### src/rtl/mips_mc_ctrl_if.sv
// rtl/mips_mc_ctrl_if.sv - control/handshake bundle between the multi-cycle sequencer and the MIPS datapath
interface mips_mc_ctrl_if #(
  parameter int CNT_W = 32
);
  logic             Run;
  logic [31:0]      Ins;
  logic             Zero;
  logic             IMemAck;
  logic             DMemAck;
  logic             IMemReq;
  logic             DMemReq;
  logic             MemWrite;
  logic             IRWrite;
  logic             PCWrite;
  logic [1:0]       PCSrc;
  logic             RegWrite;
  logic [1:0]       RegDst;
  logic [1:0]       WdSel;
  logic             ALUSrcB;
  logic [1:0]       ALUOp;
  logic             Retire;
  logic             Illegal;
  logic [2:0]       State;
  logic [CNT_W-1:0] InstCount;

  modport slave (
    input  Run, Ins, Zero, IMemAck, DMemAck,
    output IMemReq, DMemReq, MemWrite, IRWrite, PCWrite, PCSrc, RegWrite,
           RegDst, WdSel, ALUSrcB, ALUOp, Retire, Illegal, State, InstCount
  );

  modport master (
    output Run, Ins, Zero, IMemAck, DMemAck,
    input  IMemReq, DMemReq, MemWrite, IRWrite, PCWrite, PCSrc, RegWrite,
           RegDst, WdSel, ALUSrcB, ALUOp, Retire, Illegal, State, InstCount
  );
endinterface

### src/rtl/mips_mc_ctrl.sv
// rtl/mips_mc_ctrl.sv - multi-cycle FETCH/DECODE/EXEC/MEM/WB sequencer with retired-instruction counter
module mips_mc_ctrl #(
  parameter int CNT_W = 32
) (
  input  logic         CLK,
  input  logic         RST,
  mips_mc_ctrl_if.slave bus
);

  typedef enum logic [2:0] {
    S_FETCH  = 3'd0,
    S_DECODE = 3'd1,
    S_EXEC   = 3'd2,
    S_MEM    = 3'd3,
    S_WB     = 3'd4,
    S_TRAP   = 3'd5
  } state_t;

  state_t           state, state_nxt;
  logic [CNT_W-1:0] count;

  logic [5:0] opcode, funct;
  logic       is_r, r_ok, is_lw, is_sw, is_beq, is_addi, is_j, is_jal, legal;
  logic       unused_ins;

  logic       imem_req, dmem_req, mem_write, ir_write, pc_write, reg_write;
  logic       alu_src_b, retire, illegal;
  logic [1:0] pc_src, reg_dst, wd_sel, alu_op;

  assign opcode     = bus.Ins[31:26];
  assign funct      = bus.Ins[5:0];
  assign unused_ins = ^bus.Ins[25:6];

  assign is_r    = (opcode == 6'h00);
  assign r_ok    = (funct == 6'h20) || (funct == 6'h22) || (funct == 6'h24) ||
                   (funct == 6'h25) || (funct == 6'h2A);
  assign is_lw   = (opcode == 6'h23);
  assign is_sw   = (opcode == 6'h2B);
  assign is_beq  = (opcode == 6'h04);
  assign is_addi = (opcode == 6'h08);
  assign is_j    = (opcode == 6'h02);
  assign is_jal  = (opcode == 6'h03);
  assign legal   = (is_r && r_ok) || is_lw || is_sw || is_beq || is_addi || is_j || is_jal;

  always_ff @(posedge CLK or negedge RST) begin
    if (!RST) begin
      state <= S_FETCH;
      count <= '0;
    end else begin
      state <= state_nxt;
      if (retire) count <= count + CNT_W'(1);
    end
  end

  // Every output is forced low while RST is held, so nothing escapes an aborted instruction.
  always_comb begin
    state_nxt = state;
    imem_req  = 1'b0;
    dmem_req  = 1'b0;
    mem_write = 1'b0;
    ir_write  = 1'b0;
    pc_write  = 1'b0;
    pc_src    = 2'b00;
    reg_write = 1'b0;
    reg_dst   = 2'b00;
    wd_sel    = 2'b00;
    alu_src_b = 1'b0;
    alu_op    = 2'b00;
    retire    = 1'b0;
    illegal   = 1'b0;
    if (RST) begin
      case (state)
        S_FETCH: begin
          imem_req = bus.Run;
          if (bus.Run && bus.IMemAck) begin
            ir_write  = 1'b1;
            pc_write  = 1'b1;
            state_nxt = S_DECODE;
          end
        end
        S_DECODE: begin
          if (!legal) begin
            state_nxt = S_TRAP;
          end else if (is_j || is_jal) begin
            pc_write  = 1'b1;
            pc_src    = 2'b10;
            retire    = 1'b1;
            state_nxt = S_FETCH;
            if (is_jal) begin
              reg_write = 1'b1;
              reg_dst   = 2'b10;
              wd_sel    = 2'b10;
            end
          end else begin
            state_nxt = S_EXEC;
          end
        end
        S_EXEC: begin
          if (is_r) begin
            alu_op    = 2'b10;
            state_nxt = S_WB;
          end else if (is_addi) begin
            alu_src_b = 1'b1;
            state_nxt = S_WB;
          end else if (is_lw || is_sw) begin
            alu_src_b = 1'b1;
            state_nxt = S_MEM;
          end else if (is_beq) begin
            alu_op    = 2'b01;
            pc_write  = bus.Zero;
            pc_src    = 2'b01;
            retire    = 1'b1;
            state_nxt = S_FETCH;
          end else begin
            state_nxt = S_TRAP;
          end
        end
        S_MEM: begin
          dmem_req  = 1'b1;
          mem_write = is_sw;
          if (bus.DMemAck) begin
            if (is_sw) begin
              retire    = 1'b1;
              state_nxt = S_FETCH;
            end else begin
              state_nxt = S_WB;
            end
          end
        end
        S_WB: begin
          reg_write = 1'b1;
          retire    = 1'b1;
          state_nxt = S_FETCH;
          if (is_r)       reg_dst = 2'b01;
          else if (is_lw) wd_sel  = 2'b01;
        end
        S_TRAP: begin
          illegal = 1'b1;
        end
        default: state_nxt = S_FETCH;
      endcase
    end
  end

  assign bus.IMemReq   = imem_req;
  assign bus.DMemReq   = dmem_req;
  assign bus.MemWrite  = mem_write;
  assign bus.IRWrite   = ir_write;
  assign bus.PCWrite   = pc_write;
  assign bus.PCSrc     = pc_src;
  assign bus.RegWrite  = reg_write;
  assign bus.RegDst    = reg_dst;
  assign bus.WdSel     = wd_sel;
  assign bus.ALUSrcB   = alu_src_b;
  assign bus.ALUOp     = alu_op;
  assign bus.Retire    = retire;
  assign bus.Illegal   = illegal;
  assign bus.State     = state;
  assign bus.InstCount = count;

endmodule

### src/flat_wrapper.sv
// flat-port wrapper written by rule: the top's interface ports become plain ports
module mips_mc_ctrl_flat 
#(
  parameter int CNT_W = 32
)
  (CLK, RST, bus_Run, bus_Ins, bus_Zero, bus_IMemAck, bus_DMemAck, bus_IMemReq, bus_DMemReq, bus_MemWrite, bus_IRWrite, bus_PCWrite, bus_PCSrc, bus_RegWrite, bus_RegDst, bus_WdSel, bus_ALUSrcB, bus_ALUOp, bus_Retire, bus_Illegal, bus_State, bus_InstCount);
  mips_mc_ctrl_if #(.CNT_W(CNT_W)) bus_i ();
  input  logic CLK;
  input  logic RST;
  input wire logic [$bits(bus_i.Run)-1:0] bus_Run;
  input wire logic [$bits(bus_i.Ins)-1:0] bus_Ins;
  input wire logic [$bits(bus_i.Zero)-1:0] bus_Zero;
  input wire logic [$bits(bus_i.IMemAck)-1:0] bus_IMemAck;
  input wire logic [$bits(bus_i.DMemAck)-1:0] bus_DMemAck;
  output wire logic [$bits(bus_i.IMemReq)-1:0] bus_IMemReq;
  output wire logic [$bits(bus_i.DMemReq)-1:0] bus_DMemReq;
  output wire logic [$bits(bus_i.MemWrite)-1:0] bus_MemWrite;
  output wire logic [$bits(bus_i.IRWrite)-1:0] bus_IRWrite;
  output wire logic [$bits(bus_i.PCWrite)-1:0] bus_PCWrite;
  output wire logic [$bits(bus_i.PCSrc)-1:0] bus_PCSrc;
  output wire logic [$bits(bus_i.RegWrite)-1:0] bus_RegWrite;
  output wire logic [$bits(bus_i.RegDst)-1:0] bus_RegDst;
  output wire logic [$bits(bus_i.WdSel)-1:0] bus_WdSel;
  output wire logic [$bits(bus_i.ALUSrcB)-1:0] bus_ALUSrcB;
  output wire logic [$bits(bus_i.ALUOp)-1:0] bus_ALUOp;
  output wire logic [$bits(bus_i.Retire)-1:0] bus_Retire;
  output wire logic [$bits(bus_i.Illegal)-1:0] bus_Illegal;
  output wire logic [$bits(bus_i.State)-1:0] bus_State;
  output wire logic [$bits(bus_i.InstCount)-1:0] bus_InstCount;
  assign bus_i.Run = bus_Run;
  assign bus_i.Ins = bus_Ins;
  assign bus_i.Zero = bus_Zero;
  assign bus_i.IMemAck = bus_IMemAck;
  assign bus_i.DMemAck = bus_DMemAck;
  assign bus_IMemReq = bus_i.IMemReq;
  assign bus_DMemReq = bus_i.DMemReq;
  assign bus_MemWrite = bus_i.MemWrite;
  assign bus_IRWrite = bus_i.IRWrite;
  assign bus_PCWrite = bus_i.PCWrite;
  assign bus_PCSrc = bus_i.PCSrc;
  assign bus_RegWrite = bus_i.RegWrite;
  assign bus_RegDst = bus_i.RegDst;
  assign bus_WdSel = bus_i.WdSel;
  assign bus_ALUSrcB = bus_i.ALUSrcB;
  assign bus_ALUOp = bus_i.ALUOp;
  assign bus_Retire = bus_i.Retire;
  assign bus_Illegal = bus_i.Illegal;
  assign bus_State = bus_i.State;
  assign bus_InstCount = bus_i.InstCount;
  mips_mc_ctrl #(.CNT_W(CNT_W)) u_core (.CLK(CLK), .RST(RST), .bus(bus_i));
endmodule
### config.mk
export PLATFORM = ihp-sg13g2
export DESIGN_NAME = mips_mc_ctrl_flat
export DESIGN_NICKNAME = d
export VERILOG_FILES = /design/src/rtl/mips_mc_ctrl_if.sv /design/src/rtl/mips_mc_ctrl.sv /design/src/flat_wrapper.sv
export SDC_FILE = /design/constraint.sdc
export NUM_CORES = 1
export LEC_CHECK = 0
export BUFFER_PORTS_ARGS = -buffer_cell sg13g2_buf_2
export CAP_MARGIN = 20
export CORE_UTILIZATION = 50
export CTS_BUF_LIST = sg13g2_buf_16
export DETAILED_ROUTE_END_ITERATION = 10
export GPL_ROUTABILITY_DRIVEN = 0
export PLACE_DENSITY = 0.8
export SLEW_MARGIN = 20
export SYNTH_ARGS = -nofsm -noshare
export SYNTH_HDL_FRONTEND = slang
export SYNTH_SLANG_ARGS = --single-unit
### constraint.sdc
create_clock -name CLK -period 2.05 [get_ports CLK]
set_clock_uncertainty 0.05 [all_clocks]
set_input_delay 0.3075 -clock CLK [delete_from_list [all_inputs] [get_ports CLK]]
set_output_delay 0.3075 -clock CLK [all_outputs]
set_load 0.05 [all_outputs]
==> flow_summary.ini, run 1 <==
[outcome]
outcome = finished, final reports clean

[logic_synthesis]
yosysSeqAreaShare_pct = 41.6
yosysWarningCount = 1
yosysMostFrequentCell = dfrbpq_1
ys_ff_latch = 35
synthDominantCellAreaShare_pct = 41.6
synth_common_cells = 35 x dfrbpq_1, 31 x xor2_1, 25 x a21oi_2
synthCells = 251
synth.distinct_cells = 31
synth-main-ff-cell = dfrbpq_1
synth.avg_cell_area_um2 = 16.4
synth_top_area_cell = dfrbpq_1
netlist_area_um2 = 4120
synth_fp_nets = 289
synth_area_leaders = dfrbpq_1 42%, xor2_1 11%, a21oi_2 8.8%

[drt]
drcViolationCount = 0
wl_per_cell_um = 23.4
first_pass_iters = 4
drtAntennaViolNets = 0
vias = 2015
drtIter0Drc = 87
routed_wirelength_um = 7970
viasPerCell = 5.93

[grt]
grtUsageTotal_pct = 7.12
grt_pass1_vias = 2080
grt_pass1_wl_um = 12600
grt_max_degree = 9
gr-total-overflow = 0
antenna_found_initial = 0

[layout]
syn2layout_area_growth_pct = 23.2
nFillCells = 412
drive_above_1_share_pct = 31.8
n_antenna_cell = 0
nNetsFinal = 375

[flow_run]
cap_violations = 0

[worst_setup_path]
crit_fanout = 7
crit_type = flip-flop to output port
timing.rr.end = u_core.bus.InstCount[12]$_DFFE_PN0P_
cp-start-kind = flip-flop
rr_startpoint = u_core.bus.State[0]$_DFFE_PN0P_
worstPathArrival_ns = 1.26
crit_path_end_kind = output port
reg2reg_depth = 8
cp.required_ns = 1.69
r2r_slack_ns = 0.52

[clock_network]
post-cts-setup-buffers = 0
root_buffer = buf_16
clk_pin_slew_worst_paths_ns = 0.02
clock_path_buffers = 2
clk_latency_ns = 0.16
cts_buffers = 9
numClockSinks = 35
cts_hold_buf = 0
cts_resized = 0
htreeDepth = 3
cts_tree = built

[timing]
hold_viol_final = 0
final_max_slew_viol_count = 0
setup_viol = 0
hold_ws_ns = 0.227
rsz0062_at_grt = no
finalCritPeriodShare_pct = 78.9
fin_tns_setup_ns = 0
tightest_slew_ns = 0.361
slew_headroom_pct = 85.6
fmaxAchievable_ghz = 0.618
drv_fanout = 0
period_needed_ns = 1.62

[place]
hpwl_um = 6360
numPortBuffers = 69

[power]
sw_frac_of_total_pct = 26.6
comb_power_share_pct = 21.2
p_per_area_nw_per_um2 = 495
power_frac_clock_pct = 35.0
peakVddDrop_uv = 3280
power_leakage_uw = 0.205
internal_power_uw = 1840
power.share.sequential_pct = 43.8
p_sw_uw = 669

[floorplan]
top_level_ports = 90
start_util_pct = 52.5
fp.coreArea_um2 = 7850
die-area_um2 = 15800
row_count = 23
dieWidth_um = 126
die_h_um = 126
taps = 0

[worst_hold_path]
holdPathStages = 1
hold_class = flip-flop to flip-flop
hold_start = u_core.bus.InstCount[31]$_DFFE_PN0P_
hold-path-endpoint = u_core.bus.InstCount[31]$_DFFE_PN0P_
[stage by stage]
| step | total power, µW | cells | util, % | worst slack [ns] | cell area (µm²) |
|---|---|---|---|---|---|
| 2_1_floorplan | 1480 | 251 | - | 0.251 | 4120 |
| 3_3_place_gp | 1630 | 326 | 59.1 | 0.399 | 4640 |
| 3_5_place_dp | 1640 | 326 | 59.1 | 0.371 | 4640 |
| 4_1_cts | 2520 | 340 | 64.7 | 0.399 | 5070 |
| 5_1_grt | 2590 | 340 | 64.7 | 0.327 | 5070 |
| 6_report | 2510 | 340 | 64.7 | 0.432 | 5070 |
[power by group through the flow]
stage / Sequential [µW] / Clock [µW] / Combinational (µW)
2_1_floorplan: 1220 / 0 / 269
6_report: 1100 / 879 / 532
3_3_place_gp: 1100 / 0 / 526
4_1_cts: 1100 / 890 / 535
3_5_place_dp: 1110 / 0 / 530
5_1_grt: 1110 / 912 / 574
[layer usage]
metal   wire (µm)  GRT usage, %  vias to the layer above
Metal5          0             0                        -
Metal4        245         0.181                        0
Metal3       3740          11.5                       39
Metal2       3990          17.6                      906
Metal1          -             -                     1070
[critical path, cell delays in order (launching register included)]
cell and delay [ns]:
dfrbpq_1 0.21, buf_1 0.12, inv_1 0.07, nor2_1 0.05, o21ai_1 0.31, nand2_1 0.17, buf_2 0.18
[area by class of cell]
cell class	instances	area [µm²]	area share, %
Clock buffer	9	408	8.04
Inverter	14	76.2	1.50
Sequential cell	35	1710	33.8
Timing Repair Buffer	91	787	15.5
Multi-Input combinational cell	186	2060	40.6
Clock inverter	5	27.2	0.536
[worst max path at each step]
stage	startpoint	endpoint	slack [ns]	depth (start not counted)
floorplan	bus_Ins[28]	bus_WdSel[1]	0.25	6
global placement	bus_Ins[30]	u_core.bus.InstCount[29]$_DFFE_PN0P_	0.40	8
detailed placement	bus_Ins[31]	u_core.bus.InstCount[12]$_DFFE_PN0P_	0.37	8
CTS	u_core.bus.State[2]$_DFFE_PN0P_	bus_Retire	0.40	6
global route	u_core.bus.State[2]$_DFFE_PN0P_	bus_Retire	0.33	6
finish	u_core.bus.State[2]$_DFFE_PN0P_	bus_Retire	0.43	6
[cells by family after synthesis]
| kind of cell | synth area share (%) |
|---|---|
| AOI/OAI and AO/OA | 14.8 |
| xor gates and xnor gates | 11.3 |
| buffers and inverters | 8.33 |
| DFF | 41.6 |
| muxes | 0.441 |
| and+or+nand+nor | 23.5 |
[flip-flops by register name, indices dropped and copies added (netlist names)]
register              cells
u_core.bus.InstCount     32
u_core.bus.State          3
[placed cells by master (no fill, tap or decap), types with 11 or more instances in the layout]
cell type   n
a21oi_1    11
a21oi_2    25
and2_1     13
buf_1      21
buf_2      70
dfrbpq_1   35
inv_1      19
nand2_1    19
nand3_1    13
nand4_1    14
nor2_1     11
xor2_1     31
(Power assumes the default switching activity.)
==> inputs of run 2 (changes only) <==
--- a/config.mk
+++ b/config.mk
@@ -5,13 +5,14 @@
 export SDC_FILE = /design/constraint.sdc
 export NUM_CORES = 1
 export LEC_CHECK = 0
+export ABC_AREA = 1
 export BUFFER_PORTS_ARGS = -buffer_cell sg13g2_buf_2
 export CAP_MARGIN = 20
-export CORE_UTILIZATION = 50
+export CORE_UTILIZATION = 48
 export CTS_BUF_LIST = sg13g2_buf_16
 export DETAILED_ROUTE_END_ITERATION = 10
 export GPL_ROUTABILITY_DRIVEN = 0
-export PLACE_DENSITY = 0.8
+export PLACE_DENSITY = 0.81
 export SLEW_MARGIN = 20
 export SYNTH_ARGS = -nofsm -noshare
 export SYNTH_HDL_FRONTEND = slang
==> constraint.sdc (replaced) <==
create_clock -name CLK -period 1.5 [get_ports CLK]
set_clock_uncertainty 0.05 [all_clocks]
set_input_delay 0.225 -clock CLK [delete_from_list [all_inputs] [get_ports CLK]]
set_output_delay 0.225 -clock CLK [all_outputs]
set_load 0.05 [all_outputs]
==> run 2 against run 1 <==
Against the previous run:
- the run now ends with setup timing unresolved
- global-route usage is 1.4 points higher
- via count is 4.4% higher
- combinational power is 39% higher
- critical path depth is 8 higher
- register-to-register slack worse by 0.88 ns
- clock-buffer cell count stayed put
- final cell count is 14% higher
- worst hold slack better by 0.014 ns
- non-clock buffer count is 77 higher
- area after synthesis is 20% lower
- power is 36% higher
==> flow_summary.ini, run 2 <==
[outcome]
outcome = finished, violations left
violations = setup timing

[timing]
fin_tns_setup_ns = -4.12
setup_viol = 21
drv_fanout = 0
hold_viol_final = 0
slew_headroom_pct = 87.7
finalCritPeriodShare_pct = 124
tightest_slew_ns = 0.308
rsz0062_at_grt = yes
period_needed_ns = 1.86
fin_ws_ns = -0.359
fmaxAchievable_ghz = 0.538
hold_ws_ns = 0.241
final_max_slew_viol_count = 0

[logic_synthesis]
synth.distinct_cells = 25
synth_area_leaders = dfrbpq_1 52%, xnor2_1 6.1%, nor2_1 4.8%
synthDominantCellAreaShare_pct = 51.9
yosysMostFrequentCell = dfrbpq_1
ys_ff_latch = 35
synth_common_cells = 35 x dfrbpq_1, 25 x inv_1, 22 x nor2_1
netlist_area_um2 = 3310
yosysWarningCount = 1
synth_fp_nets = 244
yosysSeqAreaShare_pct = 51.9
synth_top_area_cell = dfrbpq_1
synth-main-ff-cell = dfrbpq_1
synthCells = 206
synth.avg_cell_area_um2 = 16.0

[power]
peakVddDrop_uv = 7810
p_per_area_nw_per_um2 = 650
power_leakage_uw = 0.130

[layout]
layout_common_cells = 86 x buf_1, 78 x buf_2, 30 x inv_1, 30 x dfrbpq_1, 16 x nand3_1
largest_register_ffs = 32
syn2layout_area_growth_pct = 58.5
finalCoreUtilization_pct = 79.9
n_antenna_cell = 0
nNetsFinal = 421
final_common_cell = buf_1
finish.instance_area_um2 = 5240
drive_above_1_share_pct = 33.6

[worst_setup_path]
crit_type = flip-flop to flip-flop
crit_path_end_kind = flip-flop
cp.required_ns = 1.49
timing.rr.end = u_core.bus.InstCount[29]$_DFFE_PN0P_
cp-endpoint = u_core.bus.InstCount[29]$_DFFE_PN0P_
cp-start-kind = flip-flop
reg2reg_depth = 14
r2r_slack_ns = -0.36
worstPathArrival_ns = 1.85
rr_startpoint = u_core.bus.State[2]$_DFFE_PN0P_
crit_fanout = 7
cp-startpoint = u_core.bus.State[2]$_DFFE_PN0P_

[clock_network]
numClockSinks = 35
clk_pin_slew_worst_paths_ns = 0.02
htreeDepth = 3
cts_hold_buf = 0
cts_buffers = 9
clk_latency_ns = 0.16
root_buffer = buf_16
clock_path_buffers = 2
cts_tree = built

[floorplan]
die-area_um2 = 13900
start_util_pct = 50.4
dieWidth_um = 118
taps = 0
top_level_ports = 90
row_count = 21
die_h_um = 118
fp.coreArea_um2 = 6550

[grt]
grtUsageTotal_pct = 8.52
gr-total-overflow = 0
grt_pass1_wl_um = 13200
gr-max-usage-layer = Metal2
grt_pass1_vias = 1985
use_metal2_pct = 25.4
grt.metal4_usage_pct = 0.103
metal3_usage_pct = 10.5
antenna_found_initial = 0
grt_max_degree = 9

[drt]
wl_per_cell_um = 22.2
drcViolationCount = 0
viasPerCell = 5.43
first_pass_iters = 4
drtIter0Drc = 91
routed_wirelength_um = 8600
drtAntennaViolNets = 0
vias = 2103

[worst_hold_path]
hold_class = flip-flop to flip-flop

[place]
numPortBuffers = 69
dpl_cell_area_um2 = 4460
hpwl_um = 5980

[flow_run]
cap_violations = 0
run 2: changes by cell type in the layout (fill, tap and decap cells not counted), sizes merged, moves of 6 or more:
cell,delta
buf,+77
a21oi,-27
xor2,-23
nor2,+16
inv,+15
xnor2,+13
and2,-12
nor2b,+10
nand4,-6
run 2: how the worst min path moves through the flow:
| stage | startpoint | to | slack (ns) | depth (start not counted) |
|---|---|---|---|---|
| floorplan | RST | u_core.bus.InstCount[0]$_DFFE_PN0P_ | 0.27 | 0 |
| global placement | u_core.bus.InstCount[28]$_DFFE_PN0P_ | u_core.bus.InstCount[28]$_DFFE_PN0P_ | 0.23 | 1 |
| detailed placement | u_core.bus.InstCount[28]$_DFFE_PN0P_ | u_core.bus.InstCount[28]$_DFFE_PN0P_ | 0.23 | 1 |
| CTS | u_core.bus.InstCount[18]$_DFFE_PN0P_ | u_core.bus.InstCount[18]$_DFFE_PN0P_ | 0.25 | 1 |
| global route | u_core.bus.InstCount[27]$_DFFE_PN0P_ | u_core.bus.InstCount[27]$_DFFE_PN0P_ | 0.25 | 1 |
| finish | u_core.bus.InstCount[27]$_DFFE_PN0P_ | u_core.bus.InstCount[27]$_DFFE_PN0P_ | 0.24 | 1 |
run 2: timing repair:
item / in CTS / in global routing
gates cloned: 0 / 0
resized for setup: 12 / 22
setup buffers: 33 / 15
pin swaps: 9 / 12
endpoints found under the setup margin: 15 / 22
run 2: power by group:
part | switching [µW] | total (µW) | internal, µW
Sequential | 61.1 | 1450 | 1390
Combinational | 468 | 739 | 271
Clock | 334 | 1220 | 882
run 2: cells by family after synthesis:
group                     synth area share, %
xor gates and xnor gates                 9.66
DFF                                      51.9
and+or+nand+nor                          28.8
buffers and inverters                    5.43
AOI/OAI and AO/OA                        4.22
run 2: metal layers:
layer / share of wire [%] / wire length [µm] / up-vias
Metal1: - / - / 1069
Metal2: 60 / 5130 / 939
Metal3: 35 / 3050 / 95
Metal4: 4.9 / 418 / 0
Metal5: 0 / 0 / -
run 2: critical path, stage by stage (launching register included):
cell and delay (ns):
dfrbpq_2 0.23, inv_4 0.04, nand3_1 0.13, nor2_2 0.10, nand3_1 0.11, nand2_2 0.06, nand4_1 0.18, nor3_2 0.11
nand3_1 0.14, nor3_2 0.13, nand3_1 0.12, buf_4 0.10, nor3_2 0.11, buf_2 0.11, nor2_2 0.03
run 2: area by class of cell:
type | count | area (µm²)
timing repair buffer | 168 | 1420
multi-input combinational | 141 | 1490
clock buffer | 9 | 408
sequential | 35 | 1720
clock inverter | 6 | 32.7
inverter | 28 | 167
fill | 256 | 1320
run 2: stage by stage:
step	instances	setup slack, ns	total power (µW)
2_1_floorplan	206	-0.786	1860
3_3_place_gp	345	-0.334	2120
3_5_place_dp	345	-0.427	2130
4_1_cts	391	-0.244	3380
5_1_grt	387	-0.549	3520
6_report	387	-0.359	3410
==> inputs of run 3 (changes only) <==
--- a/config.mk
+++ b/config.mk
@@ -8,11 +8,11 @@
 export ABC_AREA = 1
 export BUFFER_PORTS_ARGS = -buffer_cell sg13g2_buf_2
 export CAP_MARGIN = 20
-export CORE_UTILIZATION = 48
-export CTS_BUF_LIST = sg13g2_buf_16
+export CORE_UTILIZATION = 50
+export CTS_BUF_LIST = sg13g2_buf_4 sg13g2_buf_8
 export DETAILED_ROUTE_END_ITERATION = 10
 export GPL_ROUTABILITY_DRIVEN = 0
-export PLACE_DENSITY = 0.81
+export PLACE_DENSITY = 0.84
 export SLEW_MARGIN = 20
 export SYNTH_ARGS = -nofsm -noshare
 export SYNTH_HDL_FRONTEND = slang
==> run 3 against run 2 <==
Against the previous run:
- the run still ends with setup timing unresolved
- critical path type unchanged
- critical path depth is the same
- utilization shrank 4.3 points
- setup slack gained 0.018 ns
- maximum frequency grew 0.98%
- first-iteration DRC count grew 11%
- sequential share of layout area grew 2.8 points
- sequential cell count is the same
- combinational power shrank 3.2%
- via count shrank 6.4%
- clock power shrank 62%
- routed wire length shrank 4.6%
==> flow_summary.ini, run 3 (synthesis results as in run 2) <==
[timing]
rsz0062_at_grt = yes
hold_viol_final = 0
final_max_slew_viol_count = 0
hold_ws_ns = 0.242
setup_viol = 19
fin_ws_ns = -0.341
period_needed_ns = 1.84
tightest_slew_ns = 0.270
fmaxAchievable_ghz = 0.543
fin_tns_setup_ns = -3.39
drv_fanout = 0
slew_headroom_pct = 89.2
finalCritPeriodShare_pct = 123

[worst_setup_path]
crit_top_cell = nand2_2
cp-start-kind = flip-flop
crit_path_end_kind = flip-flop
crit_path_top_delay_cell = dfrbpq_2
worstPathArrival_ns = 1.88
critPathMaxStageDelay_ns = 0.23
cp.required_ns = 1.54
crit_fanout = 7
crit_type = flip-flop to flip-flop
path_cells = buf_1, nor3_2, nand2_2, nand2_1, nor2_2, nand2_2, nand2_2, nor4_2, nand4_1, nor2_2, and2_1, nand3_1, nor2b_1, xor2_1

[drt]
drtIter0Drc = 101
routed_wirelength_um = 8210
drcViolationCount = 0
wl_per_cell_um = 21.9
vias = 1968
viasPerCell = 5.26
first_pass_iters = 4
drtAntennaViolNets = 0

[outcome]
outcome = finished, violations left
violations = setup timing

[grt]
grt_max_degree = 9
gr-max-usage-layer = Metal2
use_metal2_pct = 24.2
metal3_usage_pct = 11.6
antenna_found_initial = 0
grt_pass1_vias = 2015
grtUsageTotal_pct = 8.64
grt_pass1_wl_um = 13100
grt.metal4_usage_pct = 0.489
gr-total-overflow = 0

[layout]
layout_common_cells = 76 x buf_2, 75 x buf_1, 31 x inv_1
syn2layout_area_growth_pct = 46.4
finish.instance_area_um2 = 4840
final_common_cell = buf_2
n_antenna_cell = 0
nNetsFinal = 408
drive_above_1_share_pct = 33.2
largest_register_ffs = 32

[flow_run]
cap_violations = 0

[power]
p_sw_uw = 740
power.share.sequential_pct = 55.2
sw_frac_of_total_pct = 28.3
p_per_area_nw_per_um2 = 541
internal_power_uw = 1880
comb_power_share_pct = 27.3
power_leakage_uw = 0.132
peakVddDrop_uv = 5310
power_frac_clock_pct = 17.5

[floorplan]
row_count = 21
fp.coreArea_um2 = 6400
die-area_um2 = 13500
top_level_ports = 90
start_util_pct = 51.6
dieWidth_um = 116
taps = 0
die_h_um = 116

[clock_network]
root_buffer = buf_4
htreeDepth = 3
clk_latency_ns = 0.22
cts_tree = built
clk_pin_slew_worst_paths_ns = 0.04
clock_path_buffers = 2
cts_hold_buf = 0
cts_buffers = 9
numClockSinks = 35

[place]
dpl_cell_area_um2 = 4450
hpwl_um = 5910
numPortBuffers = 69
post-place-ws_ns = -0.382

[worst_hold_path]
hold_class = input pin to flip-flop
[run 3: path summary, 6_finish.rpt]
check,slack [ns],startpoint,end,cells past startpoint
max,-0.34,u_core.bus.State[2]$_DFFE_PN0P_,u_core.bus.InstCount[17]$_DFFE_PN0P_,14
min,0.24,bus_Ins[5],u_core.bus.State[1]$_DFFE_PN0P_,5
max reg2reg,-0.34,u_core.bus.State[2]$_DFFE_PN0P_,u_core.bus.InstCount[17]$_DFFE_PN0P_,14
min reg2reg,0.25,u_core.bus.InstCount[27]$_DFFE_PN0P_,u_core.bus.InstCount[27]$_DFFE_PN0P_,1
max in group asynchronous,0.50,RST,u_core.bus.InstCount[9]$_DFFE_PN0P_,4
min in group asynchronous,0.25,RST,u_core.bus.State[0]$_DFFE_PN0P_,2
[run 3: layout make-up]
cell class	instances	area [µm²]
fillers	284	1560
multi-input cells	141	1480
repair buffers	155	1310
clock buffers	9	131
flip-flops and latches	35	1730
inverters	28	165
clock inverters	6	32.7
[run 3: what timing repair did]
| item | CTS | global route |
|---|---|---|
| setup endpoints to repair | 17 | 24 |
| setup buffers | 31 | 13 |
| resized for setup | 13 | 19 |
| pin swaps | 10 | 12 |
[run 3: power groups by stage]
stage          Combinational, µW  Clock [µW]  Sequential [µW]
2_1_floorplan                250           0             1610
3_3_place_gp                 655           0             1450
3_5_place_dp                 667           0             1460
4_1_cts                      690         462             1440
5_1_grt                      776         515             1450
6_report                     715         458             1440
[run 3: worst max-delay path: cells and delay by family (launching register included)]
| kind | cells | cell delay [ns] |
|---|---|---|
| buffers and inverters | 1 | 0.09 |
| xor gates and xnor gates | 1 | 0.12 |
| and+or+nand+nor | 12 | 1.21 |
| DFF | 1 | 0.23 |
[run 3: per-layer routing]
layer,up-vias,routed length (µm)
Metal4,0,397
Metal5,-,0
Metal1,1036,-
Metal3,76,3070
Metal2,856,4750
[run 3: metrics by stage]
stage                     instances  utilization, %  power (µW)
after global routing            374            75.6        2740
after floorplan                 206               -        1860
after global placement          343            69.4        2110
after CTS                       385            75.8        2590
after detailed placement        343            69.4        2120
final                           374            75.6        2620
